==> src/rtl/axi_spi_master.sv <==
// AXI-lite SPI master: CPOL/CPHA engine, SCLK divider, TX/RX FIFOs, chip selects, sticky overflow.
// Optional internal MOSI->MISO loopback via CTRL[4] when AXI_SPI_LOOPBACK_EN is defined.
module axi_spi_master #(
  parameter int unsigned DATA_W     = 8,
  parameter int unsigned FIFO_DEPTH = 4,
  parameter int unsigned NUM_CS     = 1,
  parameter int unsigned DIV_W      = 16
) (
  input  logic              clk,
  input  logic              reset,
  input  logic [11:0]       s_axi_awaddr,
  input  logic              s_axi_awvalid,
  output logic              s_axi_awready,
  input  logic [31:0]       s_axi_wdata,
  input  logic [3:0]        s_axi_wstrb,
  input  logic              s_axi_wvalid,
  output logic              s_axi_wready,
  output logic [1:0]        s_axi_bresp,
  output logic              s_axi_bvalid,
  input  logic              s_axi_bready,
  input  logic [11:0]       s_axi_araddr,
  input  logic              s_axi_arvalid,
  output logic              s_axi_arready,
  output logic [31:0]       s_axi_rdata,
  output logic [1:0]        s_axi_rresp,
  output logic              s_axi_rvalid,
  input  logic              s_axi_rready,
  output logic              spi_sclk,
  output logic              spi_mosi,
  input  logic              spi_miso,
  output logic [NUM_CS-1:0] spi_cs_n
);
  localparam int unsigned AW  = $clog2(FIFO_DEPTH);
  localparam int unsigned ECW = $clog2(2 * DATA_W + 1);
  localparam logic [ECW-1:0] LastEdge = ECW'(2 * DATA_W - 1);
`ifdef AXI_SPI_LOOPBACK_EN
  localparam logic LoopbackEn = 1'b1;
`else
  localparam logic LoopbackEn = 1'b0;
`endif

  typedef enum logic [1:0] {StIdle, StSetup, StShift, StHold} state_e;
  state_e state;

  logic              enable, cpol, cpha, lsb_first, loopback, overflow;
  logic [2:0]        cs_idx;
  logic [DIV_W-1:0]  div, div_cnt;
  logic [ECW-1:0]    edge_cnt;
  logic [DATA_W-1:0] tx_sh, rx_sh;
  logic [DATA_W-1:0] tx_mem [FIFO_DEPTH];
  logic [DATA_W-1:0] rx_mem [FIFO_DEPTH];
  logic [AW:0]       tx_wp, tx_rp, rx_wp, rx_rp;

  logic tx_empty, tx_full, rx_empty, rx_full, busy, tick, rx_bit;
  logic wr_hs, rd_hs, ovf_clr;
  logic [2:0] wsel, rsel;
  logic unused_bits;

  assign tx_empty = (tx_wp == tx_rp);
  assign tx_full  = (tx_wp[AW] != tx_rp[AW]) && (tx_wp[AW-1:0] == tx_rp[AW-1:0]);
  assign rx_empty = (rx_wp == rx_rp);
  assign rx_full  = (rx_wp[AW] != rx_rp[AW]) && (rx_wp[AW-1:0] == rx_rp[AW-1:0]);
  assign busy     = (state != StIdle);
  assign tick     = busy && (div_cnt >= div);
  assign rx_bit   = loopback ? spi_mosi : spi_miso;

  // Register select; anything outside the first 32 bytes decodes as unmapped (7).
  assign wsel    = (s_axi_awaddr[11:5] == 7'd0) ? s_axi_awaddr[4:2] : 3'd7;
  assign rsel    = (s_axi_araddr[11:5] == 7'd0) ? s_axi_araddr[4:2] : 3'd7;
  assign wr_hs   = s_axi_awready && s_axi_awvalid && s_axi_wvalid;
  assign rd_hs   = s_axi_arready && s_axi_arvalid;
  assign ovf_clr = wr_hs && (wsel == 3'd4) && s_axi_wdata[5];
  assign unused_bits = ^{s_axi_wstrb, s_axi_wdata, s_axi_awaddr, s_axi_araddr};

  function automatic logic out_bit(input logic [DATA_W-1:0] v, input logic lsb);
    return lsb ? v[0] : v[DATA_W-1];
  endfunction

  function automatic logic [DATA_W-1:0] shift_tx(input logic [DATA_W-1:0] v, input logic lsb);
    return lsb ? (v >> 1) : (v << 1);
  endfunction

  function automatic logic [DATA_W-1:0] shift_rx(input logic [DATA_W-1:0] v, input logic b,
                                                 input logic lsb);
    return lsb ? ((v >> 1) | (DATA_W'(b) << (DATA_W - 1))) : ((v << 1) | DATA_W'(b));
  endfunction

  always_ff @(posedge clk) begin
    if (reset) begin
      s_axi_awready <= 1'b0;
      s_axi_wready  <= 1'b0;
      s_axi_bvalid  <= 1'b0;
      s_axi_bresp   <= 2'b00;
      s_axi_arready <= 1'b0;
      s_axi_rvalid  <= 1'b0;
      s_axi_rresp   <= 2'b00;
      s_axi_rdata   <= 32'd0;
      enable        <= 1'b0;
      cpol          <= 1'b0;
      cpha          <= 1'b0;
      lsb_first     <= 1'b0;
      loopback      <= 1'b0;
      cs_idx        <= 3'd0;
      div           <= '0;
      tx_wp         <= '0;
      rx_rp         <= '0;
    end else begin
      s_axi_awready <= s_axi_awvalid && s_axi_wvalid && !s_axi_bvalid && !s_axi_awready;
      s_axi_wready  <= s_axi_awvalid && s_axi_wvalid && !s_axi_bvalid && !s_axi_awready;
      s_axi_arready <= s_axi_arvalid && !s_axi_rvalid && !s_axi_arready;

      if (wr_hs) begin
        s_axi_bvalid <= 1'b1;
        s_axi_bresp  <= (wsel == 3'd2 && tx_full) ? 2'b10 : 2'b00;
        case (wsel)
          3'd0: begin
            enable    <= s_axi_wdata[0];
            cpol      <= s_axi_wdata[1];
            cpha      <= s_axi_wdata[2];
            lsb_first <= s_axi_wdata[3];
            loopback  <= s_axi_wdata[4] & LoopbackEn;
            cs_idx    <= s_axi_wdata[10:8];
          end
          3'd1: div <= s_axi_wdata[DIV_W-1:0];
          3'd2: begin
            if (!tx_full) begin
              tx_mem[tx_wp[AW-1:0]] <= s_axi_wdata[DATA_W-1:0];
              tx_wp <= tx_wp + 1'b1;
            end
          end
          default: ;
        endcase
      end else if (s_axi_bvalid && s_axi_bready) begin
        s_axi_bvalid <= 1'b0;
      end

      if (rd_hs) begin
        s_axi_rvalid <= 1'b1;
        s_axi_rresp  <= 2'b00;
        case (rsel)
          3'd0: s_axi_rdata <= {21'd0, cs_idx, 3'd0, loopback, lsb_first, cpha, cpol, enable};
          3'd1: s_axi_rdata <= 32'(div);
          3'd2: s_axi_rdata <= 32'd0;
          3'd3: begin
            if (rx_empty) begin
              s_axi_rdata <= 32'd0;
              s_axi_rresp <= 2'b10;
            end else begin
              s_axi_rdata <= 32'(rx_mem[rx_rp[AW-1:0]]);
              rx_rp <= rx_rp + 1'b1;
            end
          end
          3'd4: s_axi_rdata <= 32'({overflow, rx_empty, rx_full, tx_empty, tx_full, busy});
          default: s_axi_rdata <= 32'hDEAD_BEEF;
        endcase
      end else if (s_axi_rvalid && s_axi_rready) begin
        s_axi_rvalid <= 1'b0;
      end
    end
  end

  always_ff @(posedge clk) begin
    if (reset) begin
      state    <= StIdle;
      div_cnt  <= '0;
      edge_cnt <= '0;
      tx_sh    <= '0;
      rx_sh    <= '0;
      spi_sclk <= 1'b0;
      spi_mosi <= 1'b0;
      spi_cs_n <= '1;
      tx_rp    <= '0;
      rx_wp    <= '0;
      overflow <= 1'b0;
    end else begin
      // >= rather than == so a DIV shrink mid-transfer cannot stall the divider.
      if (!busy || tick) div_cnt <= '0;
      else div_cnt <= div_cnt + 1'b1;
      if (ovf_clr) overflow <= 1'b0;

      unique case (state)
        StIdle: begin
          spi_sclk <= cpol;
          if (enable && !tx_empty) begin
            tx_sh    <= tx_mem[tx_rp[AW-1:0]];
            spi_mosi <= out_bit(tx_mem[tx_rp[AW-1:0]], lsb_first);
            tx_rp    <= tx_rp + 1'b1;
            rx_sh    <= '0;
            edge_cnt <= '0;
            spi_cs_n <= ~(NUM_CS'(1) << cs_idx);
            state    <= StSetup;
          end
        end
        StSetup: if (tick) state <= StShift;
        StShift: begin
          if (tick) begin
            spi_sclk <= ~spi_sclk;
            edge_cnt <= edge_cnt + 1'b1;
            // Even count = leading edge of the bit cell, odd = trailing.
            if (edge_cnt[0] == cpha) begin
              rx_sh <= shift_rx(rx_sh, rx_bit, lsb_first);
            end else if (cpha) begin
              spi_mosi <= out_bit(tx_sh, lsb_first);
              tx_sh    <= shift_tx(tx_sh, lsb_first);
            end else begin
              spi_mosi <= out_bit(shift_tx(tx_sh, lsb_first), lsb_first);
              tx_sh    <= shift_tx(tx_sh, lsb_first);
            end
            if (edge_cnt == LastEdge) state <= StHold;
          end
        end
        StHold: begin
          if (tick) begin
            spi_cs_n <= '1;
            state    <= StIdle;
            if (rx_full) begin
              overflow <= 1'b1;
            end else begin
              rx_mem[rx_wp[AW-1:0]] <= rx_sh;
              rx_wp <= rx_wp + 1'b1;
            end
          end
        end
        default: state <= StIdle;
      endcase
    end
  end
endmodule

==> config.mk <==
export PLATFORM = ihp-sg13g2
export DESIGN_NAME = axi_spi_master
export DESIGN_NICKNAME = d
export VERILOG_FILES = /design/src/rtl/axi_spi_master.sv
export SDC_FILE = /design/constraint.sdc
export NUM_CORES = 1
export LEC_CHECK = 0
export ABC_AREA = 1
export BUFFER_PORTS_ARGS = -buffer_cell sg13g2_buf_4
export CORE_ASPECT_RATIO = 2
export CORE_UTILIZATION = 64
export CTS_BUF_LIST = sg13g2_buf_4 sg13g2_buf_8
export DETAILED_ROUTE_END_ITERATION = 12
export PLACE_DENSITY = 0.89
export SLEW_MARGIN = 20
export SYNTH_ARGS = -nofsm -noshare
export SYNTH_HDL_FRONTEND = slang
export SYNTH_SLANG_ARGS = --single-unit
==> constraint.sdc <==
create_clock -name clk -period 3.5 [get_ports clk]
set_input_delay 0.525 -clock clk [delete_from_list [all_inputs] [get_ports clk]]
set_output_delay 0.525 -clock clk [all_outputs]
set_load 0.02 [all_outputs]
==> results of run 1 <==
path summary, 6_finish.rpt:
| check | start | to | slack, ns |
|---|---|---|---|
| worst max-delay path | div_cnt[2] | tx_sh[1] | 1.38 |
| worst min-delay path | rx_mem[0][0] | rx_mem[0][0] | 0.28 |
| worst min register to register | rx_mem[0][0] | rx_mem[0][0] | 0.28 |
| worst max register to register | div_cnt[2] | tx_sh[1] | 1.38 |
cells in the final DEF, fill, tap and decap left out:
cell	netlist	final
nor2b_2	3	3
o21ai_1	130	130
nand4_1	5	5
inv_2	2	2
a21o_1	5	5
tielo	1	7
a221oi_1	4	4
buf_8	2	49
nor4_2	2	2
nor2_1	79	79
buf_1	56	61
xnor2_1	10	10
or2_1	1	1
xor2_1	1	1
tiehi	1	169
mux2_1	2	2
inv_4	4	4
a21oi_1	83	83
inv_1	104	113
nand2_2	22	22
dfrbpq_1	169	169
a22oi_1	26	26
nor2_2	10	10
nor2b_1	21	21
buf_4	9	80
and2_1	2	2
nor4_1	2	2
nand2b_1	28	28
nor3_1	37	37
or4_1	2	2
nand2_1	208	208
and3_1	1	1
nand3_1	28	28
sequential cells by signal (all words and copies together) (netlist names), 2 cells and up, named ones only:
register	count
cs_idx	3
div	16
div_cnt	16
edge_cnt	5
rx_mem	32
rx_rp	3
rx_sh	8
rx_wp	3
s_axi_rdata	17
state	2
tx_mem	32
tx_rp	3
tx_sh	8
tx_wp	3
critical path, cell delays in order, from the launching register on:
cell,delay [ns]
dfrbpq_1,0.22
xor2_1,0.12
nor2b_2,0.05
nand2_1,0.05
nand2_1,0.05
nand2_2,0.05
nand2_2,0.04
nand2_2,0.04
nand2_1,0.04
nand2_1,0.05
nand2_1,0.05
nand2_2,0.05
nand2_2,0.04
nand2_2,0.09
nand3_1,0.12
nand3_1,0.32
nor2b_1,0.24
buf_1,0.21
nand2_1,0.08
nor2b_1,0.09
final cells by class:
class	instances	area [um2]
clock buffer	49	1160
timing repair buffer	141	1600
inverter	110	624
clock inverter	9	49.0
fill	996	4990
tie	176	1280
multi-input combinational	712	6230
sequential	169	8280
metrics by stage:
step	power, mW	instances
4_1_cts	4.39	1366
3_3_place_gp	2.78	1308
5_1_grt	4.48	1366
3_5_place_dp	2.78	1308
2_1_floorplan	2.72	1238
6_report	4.39	1366
per-layer routing:
layer	share of wire	wire length (um)
Metal2	0.59	18800
Metal3	0.32	10200
Metal4	0.083	2600
Metal5	0.00019	6
power by group through the flow:
stage,Combinational (mW),Clock [mW],Sequential (mW)
after CTS,0.125,1.62,2.64
after global routing,0.142,1.70,2.64
after detailed placement,0.123,0,2.66
final,0.130,1.62,2.64
after global placement,0.121,0,2.66
after floorplan,0.0568,0,2.67
logic make-up (layout without fill, tap and decap cells):
group	count (synthesis)	count (layout)
and+or+nand+nor	451	451
AOI/OAI and AO/OA	248	248
buffers and inverters	181	309
DFF	169	169
xor gates and xnor gates	11	11
other	2	176
muxes	2	2
==> results_dict.tcl, run 1 <==
set metrics [dict create \
    globalRoutemetal3Util 0.127 \
    worst_setup_path_start_kind "register" \
    antenna_found_initial 0 \
    max_clock_freq_mhz 471 \
    tritoncts "done" \
    postLayoutCellArea_um2 19200 \
    timing.setup.tns_ns 0 \
    yosys.cell_types.count 34 \
    pre_cts_setup_slack_ns 1.37 \
    clk_transition_reported_paths_ns 0.03 \
    synth_top_flop_cell "dfrbpq_1" \
    die_width_um 146 \
    post_synth_and_or_nand_nor_area_fraction 0.234 \
    first_iter_violations 626 \
    n_tap_cell 0 \
    area_after_detailed_placement_um2 18000 \
    finalMaxSlewViolations 0 \
    yosys.area.top_type "dfrbpq_1" \
    core_area_um2 24200 \
    grt_remaining_overflow 0 \
    yosys.cell_count.top_type "nand2_1" \
    grt_pass1_vias 7188 \
    fin_hold_ws_ns 0.285 \
    syn_avg_cell_area_um2 14.8 \
    setup_ws_ns 1.38 \
    reg2reg_depth 19 \
    share_comb_of_total_power 0.030 \
    via_total_after_detailed_routing 7826 \
    synth_top_cell_area_share 0.525 \
    drcViolationCount 0 \
    yosys_register_bits 169 \
    yosys_warnings 1 \
    cts_repair_resize_count 0 \
    worst-endpoint-arrival_ns 2.31 \
    maximum_number_of_pins_on_one_net_before_global_route_repair 17 \
    fin_nets 1427 \
    final.min_clock_period_ns 2.12 \
    ant_nets 0 \
    hold_violations 0 \
    whs_path_depth 2 \
    floorplan.initialDensity 0.651 \
    fraction_of_synthesized_cell_area_in_xor_and_xnor_cells 0.0101 \
    postRouteWirelength_um 31500 \
    dieArea_um2 37500 \
    global_route.usage.total 0.114 \
    class_of_the_tightest_hold_or_removal_check "reg2reg" \
    powerDensity_nw_per_um2 228 \
    finalSetupViolations 0 \
    routabilityCongestion 0.532 \
    final_core_util 0.794 \
    fp.dieH_um 257 \
    relSlewSlack 0.825 \
    status "complete, but fails checks" \
    post_cts.repair.setup_buffers 0 \
    cts_made_buffers 49 \
    ctsHoldBuffers 0 \
    violations "max-fanout violations" \
    area.growth.synth_to_final_pct 21.9 \
    cts_sinks 169 \
    mappedNetlistArea_um2 15800 \
    synthTopCellsByArea "dfrbpq_1 53%, nand2_1 9.6%, o21ai_1 7.5%, a21oi_1 4.8%, nor2_1 3.6%" \
    worstSkewPairLatency_ns 0.30 \
    routedWlPerCell_um 23.1 \
    swShare 0.153 \
    worst-setup-path-type "reg2reg" \
    clockRootBuffer "buf_8" \
    dp_hpwl_um 23800 \
    total_switching_power_uw 671 \
    relative_contribution_of_sequential_cells_to_total_power 0.602 \
    number_of_max_fanout_violations_in_the_final_report 1 \
    drive_gt1_frac 0.126 \
    ctsLongestPathBuffers 3 \
    worst_ep_required_time_ns 3.68 \
    wire_length_of_the_first_global_routing_pass_um 48400 \
    muxShareOfSynthArea 0.00230 \
    post_drt_via_cell_ratio 5.73 \
    power.static_leakage_nw 432 \
    synth_compound_area_frac 0.148 \
    rows 58 \
    drv_cap 0 \
    worst-path-max-fanout 8 \
    vdd_drop_max_mv 4.63 \
    numPortBuffers 80 \
    globalRoutemetal4Util 0.00532 \
    antenna-diode-count 0 \
    unrepaired_setup_endpoints_after_global_routing "no" \
    ioPinCount 112 \
    synth_comb_area_leader "simple AND/OR/NAND/NOR gates" \
    power_share_of_the_clock_group 0.369 \
    synth_commonest_cells "208 x nand2_1, 169 x dfrbpq_1, 130 x o21ai_1" \
    synth_sequential_area_ratio 0.525 \
    finalClockSkew_ns 0.00928 \
    htree_levels 5 \
    transition_at_the_pin_with_the_smallest_max_transition_slack_ns 0.439 \
    drt_pre_antenna_iters 4 \
    p_int_mw 3.71 \
    synthesis.instances 1064 \
    final_min_period_over_clock_period 0.607 \
    critPathCaptureType "register" \
    grtUsagemetal2 0.355 \
    grt_busiest_layer "Metal2" \
]
Note: power is estimated with default switching activity, not from simulation.
==> run 2, diff against run 1 <==
--- a/config.mk
+++ b/config.mk
@@ -5,13 +5,13 @@
 export SDC_FILE = /design/constraint.sdc
 export NUM_CORES = 1
 export LEC_CHECK = 0
-export ABC_AREA = 1
+export ABC_AREA = 0
 export BUFFER_PORTS_ARGS = -buffer_cell sg13g2_buf_4
 export CORE_ASPECT_RATIO = 2
-export CORE_UTILIZATION = 64
+export CORE_UTILIZATION = 54
 export CTS_BUF_LIST = sg13g2_buf_4 sg13g2_buf_8
 export DETAILED_ROUTE_END_ITERATION = 12
-export PLACE_DENSITY = 0.89
+export PLACE_DENSITY = 0.8
 export SLEW_MARGIN = 20
 export SYNTH_ARGS = -nofsm -noshare
 export SYNTH_HDL_FRONTEND = slang
==> constraint.sdc (replaced) <==
create_clock -name clk -period 1.8 [get_ports clk]
set_input_delay 0.27 -clock clk [delete_from_list [all_inputs] [get_ports clk]]
set_output_delay 0.27 -clock clk [all_outputs]
set_load 0.02 [all_outputs]
==> results_dict.tcl, run 2 <==
set metrics [dict create \
    routedWlPerCell_um 25.7 \
    maximum_number_of_pins_on_one_net_before_global_route_repair 17 \
    clockRootBuffer "buf_8" \
    finalMaxSlewViolations 0 \
    relSlewSlack 0.832 \
    syn_avg_cell_area_um2 18.8 \
    fin_nets 1201 \
    core_area_um2 28800 \
    critPathCaptureType "register" \
    cts_sinks 169 \
    htree_levels 5 \
    max_clock_freq_mhz 601 \
    drt_pre_antenna_iters 4 \
    clk_transition_reported_paths_ns 0.03 \
    ioPinCount 112 \
    transition_at_the_pin_with_the_smallest_max_transition_slack_ns 0.421 \
    synth_sequential_area_ratio 0.521 \
    antenna-diode-count 0 \
    routabilityCongestion 0.467 \
    postRouteWirelength_um 29400 \
    power.static_leakage_nw 703 \
    timing.setup.tns_ns 0 \
    yosys_warnings 1 \
    dp_hpwl_um 22500 \
    cts_made_buffers 49 \
    pre_cts_setup_slack_ns 0.0970 \
    unrepaired_setup_endpoints_after_global_routing "yes" \
    grt_pass1_vias 6552 \
    yosys.cell_count.top_type "dfrbpq_1" \
    setup_ws_ns 0.136 \
    global_route.usage.total 0.0927 \
    powerDensity_nw_per_um2 438 \
    ctsHoldBuffers 0 \
    finalClockSkew_ns 0.00875 \
    final.min_clock_period_ns 1.66 \
    number_of_max_fanout_violations_in_the_final_report 1 \
    area.growth.synth_to_final_pct 22.0 \
    via_total_after_detailed_routing 6628 \
    die_width_um 156 \
    worst-endpoint-arrival_ns 1.84 \
    yosys.area.top_type "dfrbpq_1" \
    ant_nets 0 \
    synth_top_cell_area_share 0.521 \
    vdd_drop_max_mv 8.93 \
    worstSkewPairLatency_ns 0.31 \
    drive_gt1_frac 0.133 \
    first_iter_violations 376 \
    final_min_period_over_clock_period 0.925 \
    hold_violations 0 \
    synth_top_flop_cell "dfrbpq_1" \
    numPortBuffers 80 \
    worst_setup_path_start_kind "register" \
    n_tap_cell 0 \
    final_core_util 0.673 \
    synthTopCellsByArea "dfrbpq_1 52%, mux2_1 11%, mux4_1 4.1%, nor2_1 4.0%, buf_1 3.0%" \
    violations "max-fanout violations" \
    floorplan.initialDensity 0.552 \
    fp.dieH_um 278 \
    mappedNetlistArea_um2 15900 \
    yosys_register_bits 169 \
    drcViolationCount 0 \
    ctsLongestPathBuffers 3 \
    mostFrequentLayoutCells "169 x dfrbpq_1, 169 x tiehi, 100 x mux2_1, 87 x nor2_1, 83 x buf_4" \
    wire_length_of_the_first_global_routing_pass_um 45800 \
    synth_commonest_cells "169 x dfrbpq_1, 100 x mux2_1, 87 x nor2_1" \
    synthesis.instances 846 \
    finalSetupViolations 0 \
    drv_cap 0 \
    status "complete, but fails checks" \
    dieArea_um2 43400 \
    worst-path-max-fanout 8 \
    worst-setup-path-type "reg2reg" \
    worst_ep_required_time_ns 1.98 \
    post_drt_via_cell_ratio 5.81 \
    class_of_the_tightest_hold_or_removal_check "in2reg" \
    antenna_found_initial 0 \
    grt_remaining_overflow 0 \
    yosys.cell_types.count 36 \
    tritoncts "done" \
    rows 63 \
]
## run 2: cell count changes in the layout (fill, tap and decap cells not counted), sizes merged, moves of 9 or more
cell,change
o21ai,-116
xor2,+14
buf,+12
mux2,+98
a221oi,+15
a21oi,-31
nand2b,+9
nand2,-184
inv,-86
nor2b,+21
a22oi,-19
mux4,+17
## run 2: report_power, final
part           internal, mW  switching [mW]
registers              5.11         0.00883
logic                0.0929           0.142
clock network          2.01            1.13
total                  7.21            1.28
## run 2: path summary, 6_finish.rpt
path | end | cells after the start | slack [ns] | from
max | rx_mem[3][6] | 9 | 0.14 | div_cnt[14]
min | s_axi_wready | 3 | 0.13 | s_axi_wvalid
max reg2reg | rx_mem[3][6] | 9 | 0.14 | div_cnt[14]
min reg2reg | s_axi_arready | 1 | 0.29 | s_axi_rvalid
## run 2: per-layer routing
metal | global-route usage | part of all wire | routed length (um)
Metal4 | 0.00265 | 0.033 | 968
Metal3 | 0.118 | 0.36 | 10600
Metal2 | 0.265 | 0.61 | 17800
Metal5 | 0 | 0 | 0
## run 2: cell families (layout without fill, tap and decap cells)
kind of cell	after synthesis	after routing	share of synthesized area
other	2	176	0.000913
multiplexers	117	117	0.155
buffers and inverters	115	235	0.0558
AND/OR/NAND/NOR	318	318	0.178
flip-flops	169	169	0.521
AO/OA/AOI/OAI	94	94	0.0614
XOR/XNOR	31	31	0.0283
## run 2: repair_timing
item | CTS | global route
setup endpoints to repair | 0 | 32
setup buffers | 0 | 2
resized for setup | 0 | 3
## run 2: layout make-up
cell class,count,area [um2]
fillers,1361,9410
flip-flops and latches,169,8280
multi-input cells,560,6710
repair buffers,153,1790
tie cells,176,1280
clock buffers,49,1160
inverters,24,131
clock inverters,9,49.0
## run 2: worst max-delay path, cell delays in order, from the launching register on
cell and delay, ns:
dfrbpq_1 0.21, nor2b_2 0.11, nor4_2 0.19, a22oi_1 0.13
and3_1 0.10, a22oi_1 0.20, buf_8 0.15, nand4_1 0.10
buf_2 0.18, mux2_1 0.17
## run 2: stage by stage
step                cells  hold WS (ns)  area (um2)  power, mW
detailed placement   1080         0.285       18200       5.39
floorplan            1020         0.278       17200       5.28
finish               1140         0.128       19400       8.49
CTS                  1138         0.108       19400       8.50
global placement     1080         0.267       18200       5.38
global route         1140         0.110       19400       8.68
==> run 3, diff against run 2 <==
--- a/config.mk
+++ b/config.mk
@@ -11,7 +11,7 @@
 export CORE_UTILIZATION = 54
 export CTS_BUF_LIST = sg13g2_buf_4 sg13g2_buf_8
 export DETAILED_ROUTE_END_ITERATION = 12
-export PLACE_DENSITY = 0.8
+export PLACE_DENSITY = 0.81
 export SLEW_MARGIN = 20
 export SYNTH_ARGS = -nofsm -noshare
 export SYNTH_HDL_FRONTEND = slang
==> results_dict.tcl, run 3 (synthesis gave the netlist of run 2 again) <==
set metrics [dict create \
    global_route.usage.total 0.0905 \
    worst_ep_required_time_ns 1.98 \
    max_clock_freq_mhz 615 \
    drive_gt1_frac 0.134 \
    clockRootBuffer "buf_8" \
    post_drt_via_cell_ratio 5.68 \
    routabilityCongestion 0.462 \
    power.static_leakage_nw 707 \
    wire_length_of_the_first_global_routing_pass_um 44800 \
    class_of_the_tightest_hold_or_removal_check "in2reg" \
    first_iter_violations 485 \
    final.min_clock_period_ns 1.63 \
    timing.setup.tns_ns 0 \
    antenna_found_initial 0 \
    ioPinCount 112 \
    grt_remaining_overflow 0 \
    floorplan.initialDensity 0.552 \
    status "complete, but fails checks" \
    finalClockSkew_ns 0.00945 \
    fp.dieH_um 278 \
    powerDensity_nw_per_um2 438 \
    numPortBuffers 80 \
    multiInputGateArea_um2 6720 \
    worstSkewPairLatency_ns 0.30 \
    violations "max-fanout violations" \
    final_core_util 0.671 \
    final_min_period_over_clock_period 0.904 \
    die_width_um 156 \
    mostFrequentLayoutCells "169 x dfrbpq_1, 169 x tiehi, 100 x mux2_1, 87 x nor2_1, 82 x buf_4" \
    drv_cap 0 \
    maximum_number_of_pins_on_one_net_before_global_route_repair 17 \
    finalMaxSlewViolations 0 \
    ctsHoldBuffers 0 \
    drt_pre_antenna_iters 5 \
    number_of_max_fanout_violations_in_the_final_report 1 \
    postRouteWirelength_um 28600 \
    dieArea_um2 43400 \
    routedWlPerCell_um 25.1 \
    cts_sinks 169 \
    fill_cells 1353 \
    tritoncts "done" \
    n_tap_cell 0 \
    relSlewSlack 0.827 \
    dp_hpwl_um 22100 \
    worst-path-max-fanout 8 \
    clk_transition_reported_paths_ns 0.03 \
    worst-setup-path-type "reg2reg" \
    hold_violations 0 \
    finalSetupViolations 0 \
    htree_levels 5 \
    cts_made_buffers 49 \
    drcViolationCount 0 \
    worst-endpoint-arrival_ns 1.81 \
    fin_nets 1198 \
    seq_area_um2 8280 \
    transition_at_the_pin_with_the_smallest_max_transition_slack_ns 0.434 \
    ant_nets 0 \
    rows 63 \
    vdd_drop_max_mv 8.70 \
    unrepaired_setup_endpoints_after_global_routing "no" \
    via_total_after_detailed_routing 6457 \
    ctsLongestPathBuffers 3 \
    antenna-diode-count 0 \
    area.growth.synth_to_final_pct 21.6 \
    worst_setup_path_start_kind "register" \
    critPathCaptureType "register" \
    core_area_um2 28800 \
    grt_pass1_vias 6431 \
]
## run 3: cell count changes in the layout (fill, tap and decap cells not counted), sizes merged
cell	before	now
buf	202	199
## run 3: what timing repair did
item                       in CTS  in global routing
setup endpoints to repair       0                  4
resized for setup               0                  2
setup buffers                   0                  1
## run 3: critical path, cell delays in order, from the launching register on
cell	delay, ns
dfrbpq_1	0.22
xor2_1	0.13
nor4_2	0.20
a22oi_1	0.12
and3_1	0.10
a22oi_1	0.09
buf_4	0.14
nand4_1	0.15
buf_2	0.17
mux2_1	0.16
## run 3: power by group
part | internal, mW | switching [mW]
logic | 0.0938 | 0.142
clock network | 2.01 | 1.10
registers | 5.11 | 0.00872
total | 7.21 | 1.25
## run 3: per-layer routing
layer | up-vias | part of all wire | routed length (um) | GRT usage
Metal1 | 3452 | - | - | -
Metal2 | 2862 | 0.60 | 17100 | 0.258
Metal3 | 141 | 0.36 | 10200 | 0.111
Metal4 | 2 | 0.045 | 1290 | 0.00796
Metal5 | - | 0.0012 | 33 | 0
## run 3: worst paths after layout
kind                  end  slack (ns)  cells after the start         start
min reg2reg  s_axi_wready        0.28                      1  s_axi_bvalid
max reg2reg  rx_mem[2][6]        0.17                      9       div[15]
min          s_axi_wready        0.13                      3  s_axi_wvalid
max          rx_mem[2][6]        0.17                      9       div[15]
## run 3: cell type report
class                   count  share of cell area
clock buffers              49              0.0598
multi-input cells         560               0.348
repair buffers            150              0.0890
tie cells                 176              0.0661
clock inverters             9             0.00253
flip-flops and latches    169               0.428
inverters                  24             0.00676
## run 3: metrics by stage
step / hold slack (ns) / cell area, um2 / setup slack [ns] / instances / power [mW]
3_5_place_dp: 0.278 / 18100 / 0.124 / 1078 / 5.39
2_1_floorplan: 0.278 / 17200 / 0.412 / 1020 / 5.28
5_1_grt: 0.0839 / 19300 / 0.0400 / 1137 / 8.69
6_report: 0.127 / 19300 / 0.173 / 1137 / 8.46
4_1_cts: 0.0997 / 19300 / 0.154 / 1136 / 8.49
3_3_place_gp: 0.274 / 18100 / 0.146 / 1078 / 5.39
